## src/rtl/multicycle_control_fsm_pkg.sv

```systemverilog
// Shared encodings for the multicycle RISC-V control sequencer: state codes,
// supported opcodes, datapath mux selects and the per-state control word.
package multicycle_control_fsm_pkg;

  localparam logic [3:0] S_FETCH    = 4'd0;
  localparam logic [3:0] S_DECODE   = 4'd1;
  localparam logic [3:0] S_MEMADR   = 4'd2;
  localparam logic [3:0] S_MEMREAD  = 4'd3;
  localparam logic [3:0] S_MEMWB    = 4'd4;
  localparam logic [3:0] S_MEMWRITE = 4'd5;
  localparam logic [3:0] S_EXEC_R   = 4'd6;
  localparam logic [3:0] S_EXEC_I   = 4'd7;
  localparam logic [3:0] S_JAL      = 4'd8;
  localparam logic [3:0] S_ALUWB    = 4'd9;
  localparam logic [3:0] S_BEQ      = 4'd10;

  localparam logic [6:0] OP_LW  = 7'b0000011;
  localparam logic [6:0] OP_SW  = 7'b0100011;
  localparam logic [6:0] OP_R   = 7'b0110011;
  localparam logic [6:0] OP_I   = 7'b0010011;
  localparam logic [6:0] OP_BEQ = 7'b1100011;
  localparam logic [6:0] OP_JAL = 7'b1101111;

  localparam logic [1:0] ALUOP_ADD   = 2'b00;
  localparam logic [1:0] ALUOP_SUB   = 2'b01;
  localparam logic [1:0] ALUOP_FUNCT = 2'b10;

  localparam logic [1:0] RES_ALUOUT    = 2'b00;
  localparam logic [1:0] RES_DATA      = 2'b01;
  localparam logic [1:0] RES_ALURESULT = 2'b10;

  localparam logic [1:0] SRCA_PC    = 2'b00;
  localparam logic [1:0] SRCA_OLDPC = 2'b01;
  localparam logic [1:0] SRCA_RS1   = 2'b10;

  localparam logic [1:0] SRCB_RS2  = 2'b00;
  localparam logic [1:0] SRCB_IMM  = 2'b01;
  localparam logic [1:0] SRCB_FOUR = 2'b10;

  localparam logic [2:0] ALU_ADD = 3'b000;
  localparam logic [2:0] ALU_SUB = 3'b001;
  localparam logic [2:0] ALU_AND = 3'b010;
  localparam logic [2:0] ALU_OR  = 3'b011;
  localparam logic [2:0] ALU_SLT = 3'b101;

  typedef struct packed {
    logic       pc_update;
    logic       branch;
    logic       adr_src;
    logic       mem_write;
    logic       ir_write;
    logic [1:0] result_src;
    logic [1:0] alu_src_a;
    logic [1:0] alu_src_b;
    logic       reg_write;
    logic [1:0] alu_op;
    logic       instr_done;
    logic       illegal_op;
  } ctrl_t;

  function automatic logic is_supported_op(input logic [6:0] op);
    return (op == OP_LW) || (op == OP_SW) || (op == OP_R) ||
           (op == OP_I)  || (op == OP_BEQ) || (op == OP_JAL);
  endfunction

endpackage

```

## src/rtl/multicycle_control_fsm_alu_decoder.sv

```systemverilog
// ALU decoder: turns ALUOp plus instruction fields into the 3-bit ALU control.
module alu_decoder
  import multicycle_control_fsm_pkg::*;
(
  input  logic [1:0] alu_op,
  input  logic [2:0] funct3,
  input  logic [6:0] funct7,
  input  logic [6:0] op,
  output logic [2:0] alu_control
);

  // Only R-type distinguishes sub from add; for I-type funct7 is immediate bits.
  logic r_sub;
  assign r_sub = (op == OP_R) && (funct7 == 7'b0100000);

  always_comb begin
    alu_control = ALU_ADD;
    case (alu_op)
      ALUOP_ADD: alu_control = ALU_ADD;
      ALUOP_SUB: alu_control = ALU_SUB;
      ALUOP_FUNCT: begin
        case (funct3)
          3'b000:  alu_control = r_sub ? ALU_SUB : ALU_ADD;
          3'b010:  alu_control = ALU_SLT;
          3'b110:  alu_control = ALU_OR;
          3'b111:  alu_control = ALU_AND;
          default: alu_control = ALU_ADD;
        endcase
      end
      default: alu_control = ALU_ADD;
    endcase
  end

endmodule

```

## src/rtl/multicycle_control_fsm.sv

```systemverilog
// Multicycle control sequencer: steps the shared ALU/memory datapath through
// fetch, decode, execute and writeback for lw, sw, R/I-type, beq and jal.
module multicycle_control_fsm
  import multicycle_control_fsm_pkg::*;
#(
  parameter logic [3:0] RESET_STATE = 4'd0
) (
  input  logic       clk,
  input  logic       reset,
  input  logic [6:0] op,
  input  logic [2:0] funct3,
  input  logic [6:0] funct7,
  input  logic       zero,
  input  logic       mem_ready,
  output logic       pc_write,
  output logic       adr_src,
  output logic       mem_write,
  output logic       ir_write,
  output logic [1:0] result_src,
  output logic [1:0] alu_src_a,
  output logic [1:0] alu_src_b,
  output logic       reg_write,
  output logic [2:0] alu_control,
  output logic       instr_done,
  output logic       illegal_op
);

  logic [3:0] state, state_nxt;
  ctrl_t      ctl;

  always_ff @(posedge clk) begin
    if (reset) state <= RESET_STATE;
    else       state <= state_nxt;
  end

  always_comb begin
    state_nxt = S_FETCH;
    case (state)
      S_FETCH:  state_nxt = mem_ready ? S_DECODE : S_FETCH;
      S_DECODE: begin
        case (op)
          OP_LW, OP_SW: state_nxt = S_MEMADR;
          OP_R:         state_nxt = S_EXEC_R;
          OP_I:         state_nxt = S_EXEC_I;
          OP_BEQ:       state_nxt = S_BEQ;
          OP_JAL:       state_nxt = S_JAL;
          default:      state_nxt = S_FETCH;
        endcase
      end
      S_MEMADR:   state_nxt = (op == OP_LW) ? S_MEMREAD : S_MEMWRITE;
      S_MEMREAD:  state_nxt = mem_ready ? S_MEMWB : S_MEMREAD;
      S_MEMWB:    state_nxt = S_FETCH;
      S_MEMWRITE: state_nxt = mem_ready ? S_FETCH : S_MEMWRITE;
      S_EXEC_R:   state_nxt = S_ALUWB;
      S_EXEC_I:   state_nxt = S_ALUWB;
      S_JAL:      state_nxt = S_ALUWB;
      S_ALUWB:    state_nxt = S_FETCH;
      S_BEQ:      state_nxt = S_FETCH;
      default:    state_nxt = S_FETCH;
    endcase
  end

  always_comb begin
    ctl = '0;
    case (state)
      S_FETCH: begin
        ctl.alu_src_a  = SRCA_PC;
        ctl.alu_src_b  = SRCB_FOUR;
        ctl.alu_op     = ALUOP_ADD;
        ctl.result_src = RES_ALURESULT;
        ctl.ir_write   = mem_ready;
        ctl.pc_update  = mem_ready;
      end
      S_DECODE: begin
        // PC was already advanced in fetch, so an unsupported opcode retires as a NOP here.
        ctl.alu_src_a  = SRCA_OLDPC;
        ctl.alu_src_b  = SRCB_IMM;
        ctl.alu_op     = ALUOP_ADD;
        ctl.illegal_op = !is_supported_op(op);
        ctl.instr_done = !is_supported_op(op);
      end
      S_MEMADR: begin
        ctl.alu_src_a = SRCA_RS1;
        ctl.alu_src_b = SRCB_IMM;
        ctl.alu_op    = ALUOP_ADD;
      end
      S_MEMREAD: begin
        ctl.result_src = RES_ALUOUT;
        ctl.adr_src    = 1'b1;
      end
      S_MEMWB: begin
        ctl.result_src = RES_DATA;
        ctl.reg_write  = 1'b1;
        ctl.instr_done = 1'b1;
      end
      S_MEMWRITE: begin
        ctl.result_src = RES_ALUOUT;
        ctl.adr_src    = 1'b1;
        ctl.mem_write  = 1'b1;
        ctl.instr_done = mem_ready;
      end
      S_EXEC_R: begin
        ctl.alu_src_a = SRCA_RS1;
        ctl.alu_src_b = SRCB_RS2;
        ctl.alu_op    = ALUOP_FUNCT;
      end
      S_EXEC_I: begin
        ctl.alu_src_a = SRCA_RS1;
        ctl.alu_src_b = SRCB_IMM;
        ctl.alu_op    = ALUOP_FUNCT;
      end
      S_JAL: begin
        ctl.alu_src_a  = SRCA_OLDPC;
        ctl.alu_src_b  = SRCB_FOUR;
        ctl.alu_op     = ALUOP_ADD;
        ctl.result_src = RES_ALUOUT;
        ctl.pc_update  = 1'b1;
      end
      S_ALUWB: begin
        ctl.result_src = RES_ALUOUT;
        ctl.reg_write  = 1'b1;
        ctl.instr_done = 1'b1;
      end
      S_BEQ: begin
        ctl.alu_src_a  = SRCA_RS1;
        ctl.alu_src_b  = SRCB_RS2;
        ctl.alu_op     = ALUOP_SUB;
        ctl.result_src = RES_ALUOUT;
        ctl.branch     = 1'b1;
        ctl.instr_done = 1'b1;
      end
      default: ctl = '0;
    endcase
  end

  // Reset silences every strobe immediately so an aborted instruction writes nothing.
  assign pc_write   = !reset & (ctl.pc_update | (ctl.branch & zero));
  assign adr_src    = !reset & ctl.adr_src;
  assign mem_write  = !reset & ctl.mem_write;
  assign ir_write   = !reset & ctl.ir_write;
  assign result_src = reset ? 2'b00 : ctl.result_src;
  assign alu_src_a  = reset ? 2'b00 : ctl.alu_src_a;
  assign alu_src_b  = reset ? 2'b00 : ctl.alu_src_b;
  assign reg_write  = !reset & ctl.reg_write;
  assign instr_done = !reset & ctl.instr_done;
  assign illegal_op = !reset & ctl.illegal_op;

  alu_decoder u_alu_dec (
    .alu_op      (ctl.alu_op),
    .funct3      (funct3),
    .funct7      (funct7),
    .op          (op),
    .alu_control (alu_control)
  );

endmodule

```

## config.mk

```make
export PLATFORM = ihp-sg13g2
export DESIGN_NAME = multicycle_control_fsm
export DESIGN_NICKNAME = d
export VERILOG_FILES = /design/src/rtl/multicycle_control_fsm_pkg.sv /design/src/rtl/multicycle_control_fsm_alu_decoder.sv /design/src/rtl/multicycle_control_fsm.sv
export SDC_FILE = /design/constraint.sdc
export NUM_CORES = 1
export LEC_CHECK = 0
export ABC_AREA = 1
export BUFFER_PORTS_ARGS = -buffer_cell sg13g2_buf_2
export CAP_MARGIN = 15
export CORE_AREA = 24 24 87 90
export DETAILED_ROUTE_END_ITERATION = 8
export DIE_AREA = 0 0 111 114
export PLACE_DENSITY = 0.51
export SYNTH_ARGS = -nofsm -noshare
export SYNTH_HDL_FRONTEND = slang
export SYNTH_SLANG_ARGS = --single-unit
```

## constraint.sdc

```tcl
create_clock -name clk -period 2 [get_ports clk]
set_input_delay 0.2 -clock clk [delete_from_list [all_inputs] [get_ports clk]]
set_output_delay 0.2 -clock clk [all_outputs]
set_load 0.02 [all_outputs]
```

Yosys cells after proc, flatten, opt, wreduce, memory -nomap -nowiden
Cells that the tools add are included.
{"block": "word_totals", "regBits": 4, "latch_bits": 0, "ram_bits": 0, "rom_bits": 0, "input_bits": 21, "out_inout_bits": 16, "word_cells": 73, "memories": 0}
{"block": "classes", "n_addsub": 0, "multipliers": 0, "div": 0, "order_cmp": 0, "n_eq_ne": 22, "shift": 0, "n_mux": 23, "bitwise": 9, "reduce_logical": 18}
{"operator": "one-hot mux 4 bit (5 select lines)", "n": 2}
{"operator": "one-hot mux 4 bit (6 select lines)", "n": 1}
{"operator": "equality test 7 x 6 -> 1 bit (second input constant)", "n": 3}
{"operator": "equality test 4 x 3 -> 1 bit (second input constant)", "n": 4}
{"operator": "equality test 7 bit (second input constant)", "n": 2}
{"operator": "equality test 4 bit (second input constant)", "n": 3}
{"operator": "one-hot mux 3 bit (4 select lines)", "n": 1}
{"operator": "OR reduction 2 bit", "n": 6}
{"operator": "2-to-1 mux 3 bit", "n": 3}
{"operator": "bitwise AND 1 bit", "n": 8}
{"operator": "equality test 4 x 2 -> 1 bit (second input constant)", "n": 2}
{"operator": "2-to-1 mux 1 bit", "n": 8}
{"operator": "one-hot mux 2 bit (2 select lines)", "n": 2}
{"operator": "equality test 7 x 2 -> 1 bit (second input constant)", "n": 1}
{"operator": "equality test 7 x 5 -> 1 bit (second input constant)", "n": 1}
{"operator": "equality test 3 bit (second input constant)", "n": 2}
{"operator": "2-to-1 mux 2 bit", "n": 3}
{"operator": "one-hot mux 3 bit (2 select lines)", "n": 1}
{"operator": "OR reduction 3 bit", "n": 2}
{"operator": "logical OR 1 bit", "n": 5}
{"operator": "equality test 4 x 1 -> 1 bit (second input constant)", "n": 1}
{"operator": "zero test 4 bit", "n": 1}
{"operator": "equality test 3 x 2 -> 1 bit (second input constant)", "n": 1}
{"operator": "zero test 3 bit", "n": 1}
{"operator": "7 further kinds", "n": 8}

Depth between registers and ports, before layout
Gate-level depths: netlist (run 1).
{"block": "logic_depth", "depth_word": 9, "depth_mapped": 8, "ltp_nobuf": 8}

Cells and area by module
A second synthesis (run 1) with hierarchy kept.
{"block": "hier_totals", "hier_cells": 122, "area_unflattened_um2": 1184.8}
{"module": "multicycle_control_fsm", "n_inst": 1, "cells_each": 96, "area_per_inst_um2": 958.0, "seq_area_each_um2": 196.0}
{"module": "alu_decoder", "n_inst": 1, "cells_each": 26, "area_per_inst_um2": 226.8, "seq_area_each_um2": 0.0}

Least setup slack after synthesis (run 1)
OpenSTA, ideal clock, no wires.
{"block": "synth_timing", "kind": "reg-to-output", "startpoint": "register state[0]", "endpoint": "output instr_done", "arrival_time_ns": 0.788, "slack_ns": 1.012, "path_stages_with_launch": 9, "path_buffers": 0, "path_cell_list": "dfrbpq_1 -> inv_4 -> nor2_2 -> nand2_2 -> nor2_2 -> o21ai_1 -> a21oi_2 -> inv_1 -> nand2_1"}
{"block": "synth_via", "elab_chain_len": 4, "word_cells_on_any_way": 8, "classes_between": "eq/ne (5); mux (1); bitwise (1); reduce/logical (1)"}
{"element": "start: declaration", "line_no": "multicycle_control_fsm.sv:28", "source": "logic [3:0] state, state_nxt;"}
{"element": "start signal: assignment", "line_no": "multicycle_control_fsm.sv:33", "source": "else state <= state_nxt;"}
{"element": "equality test 4 bit / equality test 4 x 3 -> 1 bit (equally long branches)", "line_no": "multicycle_control_fsm.sv:65", "source": "case (state)"}
{"element": "OR reduction 3 bit (no source line)"}
{"element": "one-hot mux 1 bit (3 select lines) (*)", "line_no": "multicycle_control_fsm.sv:65"}
{"element": "bitwise AND 1 bit (*)", "line_no": "multicycle_control_fsm.sv:145", "source": "assign instr_done = !reset & ctl.instr_done;"}
{"element": "end: declaration", "line_no": "multicycle_control_fsm.sv:24", "source": "output logic instr_done,"}
Every way passes the cells marked *; elsewhere a longest branch is shown, timed or not.

Final worst setup path (run 1)
{"block": "layout_timing", "startpoint": "register state[3]", "endpoint": "output pc_write"}
{"block": "layout_via", "elab_chain_len": 5, "word_cells_on_any_way": 8, "classes_between": "eq/ne (2); mux (2); bitwise (3); reduce/logical (1)"}
{"element": "equality test 4 bit", "line_no": "multicycle_control_fsm.sv:65"}
{"element": "2-to-1 mux 1 bit", "line_no": "multicycle_control_fsm.sv:65"}
{"element": "bitwise AND 1 bit", "line_no": "multicycle_control_fsm.sv:137", "source": "assign pc_write = !reset & (ctl.pc_update | (ctl.branch & zero));"}
{"element": "OR 1 bit (*)", "line_no": "multicycle_control_fsm.sv:137"}
{"element": "bitwise AND 1 bit (*)", "line_no": "multicycle_control_fsm.sv:137"}
{"element": "end: declaration", "line_no": "multicycle_control_fsm.sv:15", "source": "output logic pc_write,"}
Marks and branches as above.

==> results.md, run 1 <==
* Mapped Area at about 1100 um^2
* Worst Path Max Fanout at 6
* Hold Fails Final Rpt at 0
* Data required time of the worst path at around 1.8 ns
* Critical path arrival at 1.02 ns
* CTS Buf Count at 3
* Synth unique cells at 21
* Least-Margin Pin Slew at 0.2281 ns
* Routed WL at around 3.3 mm
* Worst-Skew Late Latency at 0.14 ns
* Total GRT Usage at 3.788%
* CP Launch Point: state[3]$_SDFF_PP0_
* Die Wd at 111 um
* Max Slew Vio Count at 0
* Initial Util at 27.91%
* Kind of critical path: flop to primary output
* Crit-path leading delay family: simple AND/OR/NAND/NOR gates
* Slowest CP cell: dfrbpq_1
* First-pass GRT wire length at about 5.3 mm
* Worst r2r src: state[3]$_SDFF_PP0_
* FP Rows at 16
* Number of diodes at 0
* DP HPWL at 2.962 mm
* Port Buffer Count at 36
* Clock H-tree levels at 1
* Startpoint Class: flop
* CP bufs+invs at 2
* CP max stage delay at 0.24 ns
* Inst Count DP at 147
* Hold depth at 4
* Relative slew slack at 90.90%
* Setup crit end kind: primary output
* Finished Cell Area at 1444 um^2
* Fmax at slightly above 0.8 GHz
* CTS tree: done
* Via Count at 750
* GR Overflow Total at 0
* Fin crit period at 1.221 ns
* PostCTS Resize Cnt at 0
* Placed cell areas at 1417 um^2
* Share of cells above drive strength 1 at between 30% and 40%
* Flops & latches, synth at 4
* Number of max-cap violations at 0
* CP Cell Sequence: inv_1 -> nor2_1 -> nand3_1 -> nand2b_1 -> a21oi_1 -> buf_2
* CTS sink cnt at 4
* Setup violations, final at 0
* P per Cell Area at roughly 160 nW/um^2
* HP Class: input port to flop
* DRC viols at 0
* Status: finished, final reports clean
* Routed vias/inst at 5.000
* First-pass iteration count of the detailed router at 4
* Clock skew at 0.004081 ns
* Largest regs: state (4)
* R2R Setup Slk at 1.06 ns
* RSZ-0062 raised after global routing: no
* Setup repair bufs after CTS at 0
* Initial antenna violation count at 0
* Sum Neg Setup Slack at 0 ns
* Most common cell after layout, fill and taps aside: buf_2
* Largest reg by FF count: state
* Clock Path Buffers at 2
* Clock Pin Slew Worst Setup and Hold Paths at ~0.03 ns
* Largest net degree at the start of global routing at 9
* Die Area at 12650 um^2
* Most frequent cells in the layout: buf_2, nor2_1, inv_1
* IO Pins at 37
* Max-fanout violation count at 0
* Hold_sp: op[6]
* Max FFs per register at 4
* TAP cells at 0
* Synthesis Warnings at 1
* Cells after Synth at 107
* Non-filler cells, final at 150
* Worst reg-to-reg path cell count at 6
* CP Depth at 6
* Seq/Total Area, Yosys at between 15 and 20%
* Root Driver: buf_2
* Die Y at 114 um
* Nets at 173
* LEAKAGE at 145.2 nW
* Worst vdd ir at roughly 1.0 mV
* Final Cycle Share at 61.07%
* Detailed Route Iter0 Violations at 48
* R2R Path End: state[1]$_SDFF_PP0_
* Area growth syn-to-layout at 36.07%
* Avg WL per Cell at 22.17 um
* Hold Crit Endpoint: state[2]$_SDFF_PP0_
* Mean Syn Cell Area at 9.920 um^2
* Antenna Nets Post-Route at 0
* Core area at around 3800 um^2
* Vias in the first global route at around 800
* Routability Congestion at 0.5428
* Cts hold-fix bufs at 0
where the power goes:
part,internal [mW],switching (mW),total (mW)
clock network,0.0293,0.0216,0.0510
registers,0.111,0.00165,0.112
logic,0.0283,0.0384,0.0667
total,0.168,0.0617,0.230
worst register-to-register path: cells and delay by family, from the launching register on:
kind          cells  stage delay [ns]
simple gates      6             0.60
flops             1             0.23
routing by layer:
layer,GRT usage [%],vias up,routed length [um]
Metal5,0,-,0
Metal4,0,0,11
Metal3,4.888,5,1271
Metal2,11.15,316,2043
Metal1,-,429,-
cell usage after synthesis (all sizes together):
cell	n	area [um^2]
tiehi	1	7.258
nor3	4	36.29
a21o	1	12.70
and2	1	9.072
nor4	2	21.77
nand3	10	90.72
nor2b	6	54.43
dfrbpq	4	196.0
nand2	17	134.3
o21ai	4	36.29
nand3b	2	25.40
buf	1	7.258
nor2	22	181.4
a21oi	10	96.16
nand2b	3	27.22
inv	17	103.4
a22oi	2	21.70
layout make-up:
type                       count  area (um^2)
fill                         295         2359
multi-input combinational     84        747.5
timing repair buffer          38        341.1
sequential                     4        196.0
inverter                      17        103.4
tie                            4        29.03
clock buffer                   3        27.22
metrics by stage:
stage	worst slack [ns]	total power [mW]	hold slack, ns	utilization [%]
finish	0.7787	0.2302	0.3212	37.98
global route	0.6616	0.2440	0.3529	37.98
CTS	0.7560	0.2318	0.3243	37.98
detailed placement	0.8968	0.1805	0.4695	37.26
global placement	0.8999	0.1799	0.4680	37.26
floorplan	1.012	0.1500	0.3618	-
worst max-delay path by stage:
stage | endpoint | slack [ns]
2_1_floorplan | instr_done | 1.01
3_3_place_gp | instr_done | 0.90
3_5_place_dp | instr_done | 0.90
4_1_cts | instr_done | 0.76
5_1_grt | instr_done | 0.66
6_report | pc_write | 0.78
kinds of logic after synthesis:
kind of cell    count (synthesis)  share of synthesized area (%)
simple gates                   67                          54.70
buf+inv                        18                          10.43
compound gates                 17                          15.72
flops                           4                          18.46
other cells                     1                         0.6838
Power figures use the tool's default switching activity.
==> run 2, diff against run 1 <==
PLACE_DENSITY = 0.53   (was 0.51)
clock period = 1 ns   (was 2 ns; I/O delays follow)
==> results.md, run 2 (same netlist as run 1, synthesis figures left out) <==
* Status: complete, but fails checks
* Failing checks: negative setup slack
* Metal3 WL at 1.400 mm
* Non-filler cells, final at 173
* Port Buffer Count at 36
* CTS Buf Count at 3
* DP HPWL at 2.857 mm
* Fin crit period at 1.008 ns
* CP Launch Point: state[0]$_SDFF_PP0_
* Hold depth at 4
* Worst vdd ir at 3.133 mV
* Metal4 wire len at 149 um
* CTS tree: done
* Avg WL per Cell at 20.76 um
* Die Area at roughly 13000 um^2
* Finished Cell Area at 1696 um^2
* Routed vias/inst at around 5.1
* Hold Fails Final Rpt at 0
* Largest net degree at the start of global routing at 9
* Die Y at 114 um
* FF+latch area at 203.2 um^2
* Post-layout power at 483.9 uW
* Clock skew at between 0.003 and 0.004 ns
* HP Class: input port to flop
* Worst Path Max Fanout at 4
* LEAKAGE at 135.6 nW
* TAP cells at 0
* Final Cycle Share at 100.8%
* GR Overflow Total at 0
* Hold_sp: op[5]
* Largest reg by FF count: state
* DRC viols at 0
* Max FFs per register at 4
* R2R Path End: state[1]$_SDFF_PP0_
* Placed cell areas at 1448 um^2
* Least-Margin Pin Slew at about 0.24 ns
* Worst setup margin at -0.008316 ns
* Dpl ws at 0.02966 ns
* Antenna Nets Post-Route at 0
* Clock Path Buffers at 2
* Share of cells above drive strength 1 at 41.04%
* Initial antenna violation count at 0
* Number of max-cap violations at 0
* Area growth syn-to-layout at 59.83%
* Critical path arrival at between 0.9 and 1 ns
* Nets at just under 200
* Total GRT Usage at 3.722%
* Footprint of the multi-input gates at 778.4 um^2
* Die Wd at 111 um
* Via Count at 874
* Clock H-tree levels at 1
* Worst r2r src: state[3]$_SDFF_PP0_
* Initial Util at 27.91%
* Core area at 3803 um^2
* Inst Count DP at 151
* Fmax at ~0.99 GHz
* Largest regs: state (4)
* Kind of critical path: flop to primary output
* Sum Neg Setup Slack at -0.01272 ns
* Data required time of the worst path at 0.90 ns
* Setup crit end kind: primary output
* Fill cell instance count of the final layout at 272
* Wl on Metal2 at 2.042 mm
* Clock Pin Slew Worst Setup and Hold Paths at 0.03 ns
* Number of diodes at 0
* Routability Congestion at 0.5391
* First-pass iteration count of the detailed router at 4
* Detailed Route Iter0 Violations at 85
* Setup violations, final at 2
* FP Rows at 16
* IO Pins at 37
* Relative slew slack at between 90% and 100%
* Hold Crit Endpoint: state[0]$_SDFF_PP0_
* Startpoint Class: flop
* Routed WL at 3.592 mm
* Max-fanout violation count at 0
* R2R Setup Slk at about 0.020 ns
* RSZ-0062 raised after global routing: yes
* Worst-Skew Late Latency at around 0.13 ns
* Most frequent cells in the layout: buf_2, buf_1, nor2_1
* Max Slew Vio Count at 0
* P per Cell Area at between 200 and 300 nW/um^2
* Root Driver: buf_2
* Most common cell after layout, fill and taps aside: buf_2
* First-pass GRT wire length at 5.256 mm
* CTS sink cnt at 4
* Worst reg-to-reg path cell count at 8
* Vias in the first global route at between 800 and 900
==> run 2: cell types whose count changed in the layout (fill, tap and decap cells not counted), moves of 2 or more <==
| cell | previous run | this run |
|---|---|---|
| nand2_1 | 14 | 10 |
| buf_2 | 39 | 43 |
| buf_8 | 0 | 2 |
| nand2_2 | 3 | 7 |
| dfrbpq_2 | 0 | 4 |
| nor2_2 | 6 | 8 |
| nor2_1 | 16 | 14 |
| inv_1 | 15 | 13 |
| dfrbpq_1 | 4 | 0 |
| buf_1 | 2 | 19 |
==> run 2: worst max path at each step <==
stage	endpoint	slack, ns	depth (start not counted)
6_report	alu_src_a[0]	-0.008	6
5_1_grt	instr_done	-0.08	8
4_1_cts	pc_write	-0.03	6
3_5_place_dp	pc_write	0.03	6
3_3_place_gp	pc_write	0.02	6
2_1_floorplan	state[0]$_SDFF_PP0_	0.11	5
==> run 2: what timing repair did <==
| item | in CTS | in global routing |
|---|---|---|
| setup endpoints to repair | 8 | 15 |
| setup buffers | 10 | 11 |
| hold buffers | 0 | 0 |
| resized for setup | 10 | 11 |
| gates cloned | 0 | 0 |
| pin swaps | 7 | 14 |
==> run 2: critical path: stages, from the launching register on <==
cell and delay, ns:
dfrbpq_2 0.19, buf_2 0.08, nor2_2 0.10, buf_1 0.10
nand2_1 0.07, a21oi_1 0.10, buf_2 0.13
==> run 2: layer usage <==
| layer | vias to the layer above | part of all wire (%) | global-route usage, % |
|---|---|---|---|
| Metal1 | 474 | - | - |
| Metal2 | 372 | 57 | 9.873 |
| Metal3 | 28 | 39 | 5.598 |
| Metal4 | 0 | 4.1 | 0 |
| Metal5 | - | 0 | 0 |
==> run 2: where the power goes <==
part	switching (mW)	total, mW	internal (mW)
clock network	0.0346	0.0930	0.0583
logic	0.0870	0.165	0.0776
registers	0.00284	0.226	0.223
==> run 2: stage by stage <==
step / utilization [%] / hold WS [ns]
6_report: 44.61 / 0.2319
5_1_grt: 44.61 / 0.2537
4_1_cts: 41.51 / 0.2335
3_5_place_dp: 38.07 / 0.3719
3_3_place_gp: 38.07 / 0.3732
2_1_floorplan: - / 0.2618
==> run 2: cell type report <==
cell class	count	share of cell area [%]
inverter	17	6.524
clock buffer	3	1.604
multi-input combinational	84	45.88
timing repair buffer	61	32.30
sequential	4	11.98
tie	4	1.711
==> run 3, diff against run 2 <==
BUFFER_PORTS_ARGS = -buffer_cell sg13g2_buf_1   (was -buffer_cell sg13g2_buf_2)
==> results.md, run 3 (same netlist as run 1, synthesis figures left out) <==
* DP HPWL at 2.821 mm
* Root Driver: buf_2
* Hold Fails Final Rpt at 0
* Core area at about 3800 um^2
* Setup violations, final at 0
* HP Class: input port to flop
* Most common cell after layout, fill and taps aside: buf_1
* Avg WL per Cell at 20.08 um
* CTS Buf Count at 3
* IO Pins at 37
* Routed WL at 3.393 mm
* Worst-Skew Late Latency at 0.14 ns
* Nets at 192
* Initial Util at 27.91%
* Most frequent cells in the layout: buf_1, buf_2, inv_1
* Max FFs per register at 4
* Finished Cell Area at 1609 um^2
* Startpoint Class: flop
* Routability Congestion at 0.5414
* Setup crit end kind: primary output
* Worst Path Max Fanout at 6
* Initial antenna violation count at 0
* Area growth syn-to-layout at 51.62%
* Die Wd at 111 um
* P per Cell Area at slightly below 300 nW/um^2
* Antenna Nets Post-Route at 0
* Share of cells above drive strength 1 at a little over a quarter
* Largest regs: state (4)
* Die Y at about 110 um
* Relative slew slack at 90.58%
* RSZ-0062 raised after global routing: yes
* Number of max-cap violations at 0
* Max-fanout violation count at 0
* Clock skew at 0.004321 ns
* CTS sink cnt at 4
* Data required time of the worst path at 0.90 ns
* Fmax at 1.014 GHz
* Worst vdd ir at ~3.3 mV
* Placed cell areas at 1383 um^2
* FP Rows at 16
* TAP cells at 0
* Fin crit period at around 1 ns
* LEAKAGE at 141.7 nW
* Clock Path Buffers at 2
* Total GRT Usage at 3.747%
* Clock H-tree levels at 1
* First-pass GRT wire length at 5.234 mm
* GR Overflow Total at 0
* Status: finished, final reports clean
* Cts hold-fix bufs at 0
* CTS tree: done
* Clock Pin Slew Worst Setup and Hold Paths at 0.03 ns
* Least-Margin Pin Slew at between 0.2 and 0.25 ns
* Via Count at roughly 830
* Largest net degree at the start of global routing at 8
* Kind of critical path: flop to primary output
* Port Buffer Count at 36
* Detailed Route Iter0 Violations at 26
* First-pass iteration count of the detailed router at 4
* Sum Neg Setup Slack at 0 ns
* Vias in the first global route at between 800 and 900
* Final Cycle Share at a little over nine tenths
* Routed vias/inst at between 4 and 5
* Max Slew Vio Count at 0
* Largest reg by FF count: state
* Die Area at 12650 um^2
* DRC viols at 0
* Number of diodes at 0
* Critical path arrival at 0.89 ns
[run 3: final cells by class]
cell class	instances	area [um^2]
sequential	4	203.2
inverter	17	108.9
timing repair buffer	57	450.0
tie	4	29.03
clock buffer	3	27.22
multi-input combinational	84	791.1
fill	268	2194
[run 3: stage by stage]
step | hold WS [ns] | setup slack [ns] | utilization (%) | instances | total power [mW]
after global routing | 0.2526 | -0.05989 | 42.32 | 169 | 0.4981
after floorplan | 0.2618 | 0.1113 | - | 110 | 0.2999
after global placement | 0.3730 | 0.05532 | 36.36 | 151 | 0.3507
after detailed placement | 0.3751 | 0.05041 | 36.36 | 151 | 0.3507
after CTS | 0.2314 | -0.009013 | 39.07 | 161 | 0.4588
final | 0.2377 | 0.01332 | 42.32 | 169 | 0.4677
[run 3: repair_timing]
item                       in CTS  in global routing
pin swaps                       7                  8
setup endpoints to repair      11                 12
cloned                          0                  0
resized for setup              11                 18
setup buffers                   7                  8
[run 3: critical path: stages, from the launching register on]
cell	delay [ns]
dfrbpq_2	0.21
nor2_2	0.12
buf_1	0.09
inv_1	0.05
nor4_1	0.12
buf_1	0.16
[run 3: routing by layer]
layer / track usage (%) / up-vias / routed length [um]
Metal1: - / 468 / -
Metal2: 10.34 / 347 / 2034
Metal3: 5.342 / 12 / 1297
Metal4: 0 / 0 / 60
Metal5: 0 / - / 0
[run 3: path summary, 6_finish.rpt]
path	depth (start not counted)	slack, ns	start	to
setup reg to reg	8	0.05	state[2]$_SDFF_PP0_	state[1]$_SDFF_PP0_
hold / removal	4	0.24	op[5]	state[0]$_SDFF_PP0_
setup / recovery	5	0.01	state[1]$_SDFF_PP0_	result_src[0]
hold reg to reg	6	0.57	state[0]$_SDFF_PP0_	state[3]$_SDFF_PP0_
[run 3: power breakdown]
group	total, mW	switching (mW)	internal [mW]
Sequential	0.227	0.00343	0.223
Clock	0.0991	0.0405	0.0585
Combinational	0.142	0.0827	0.0591
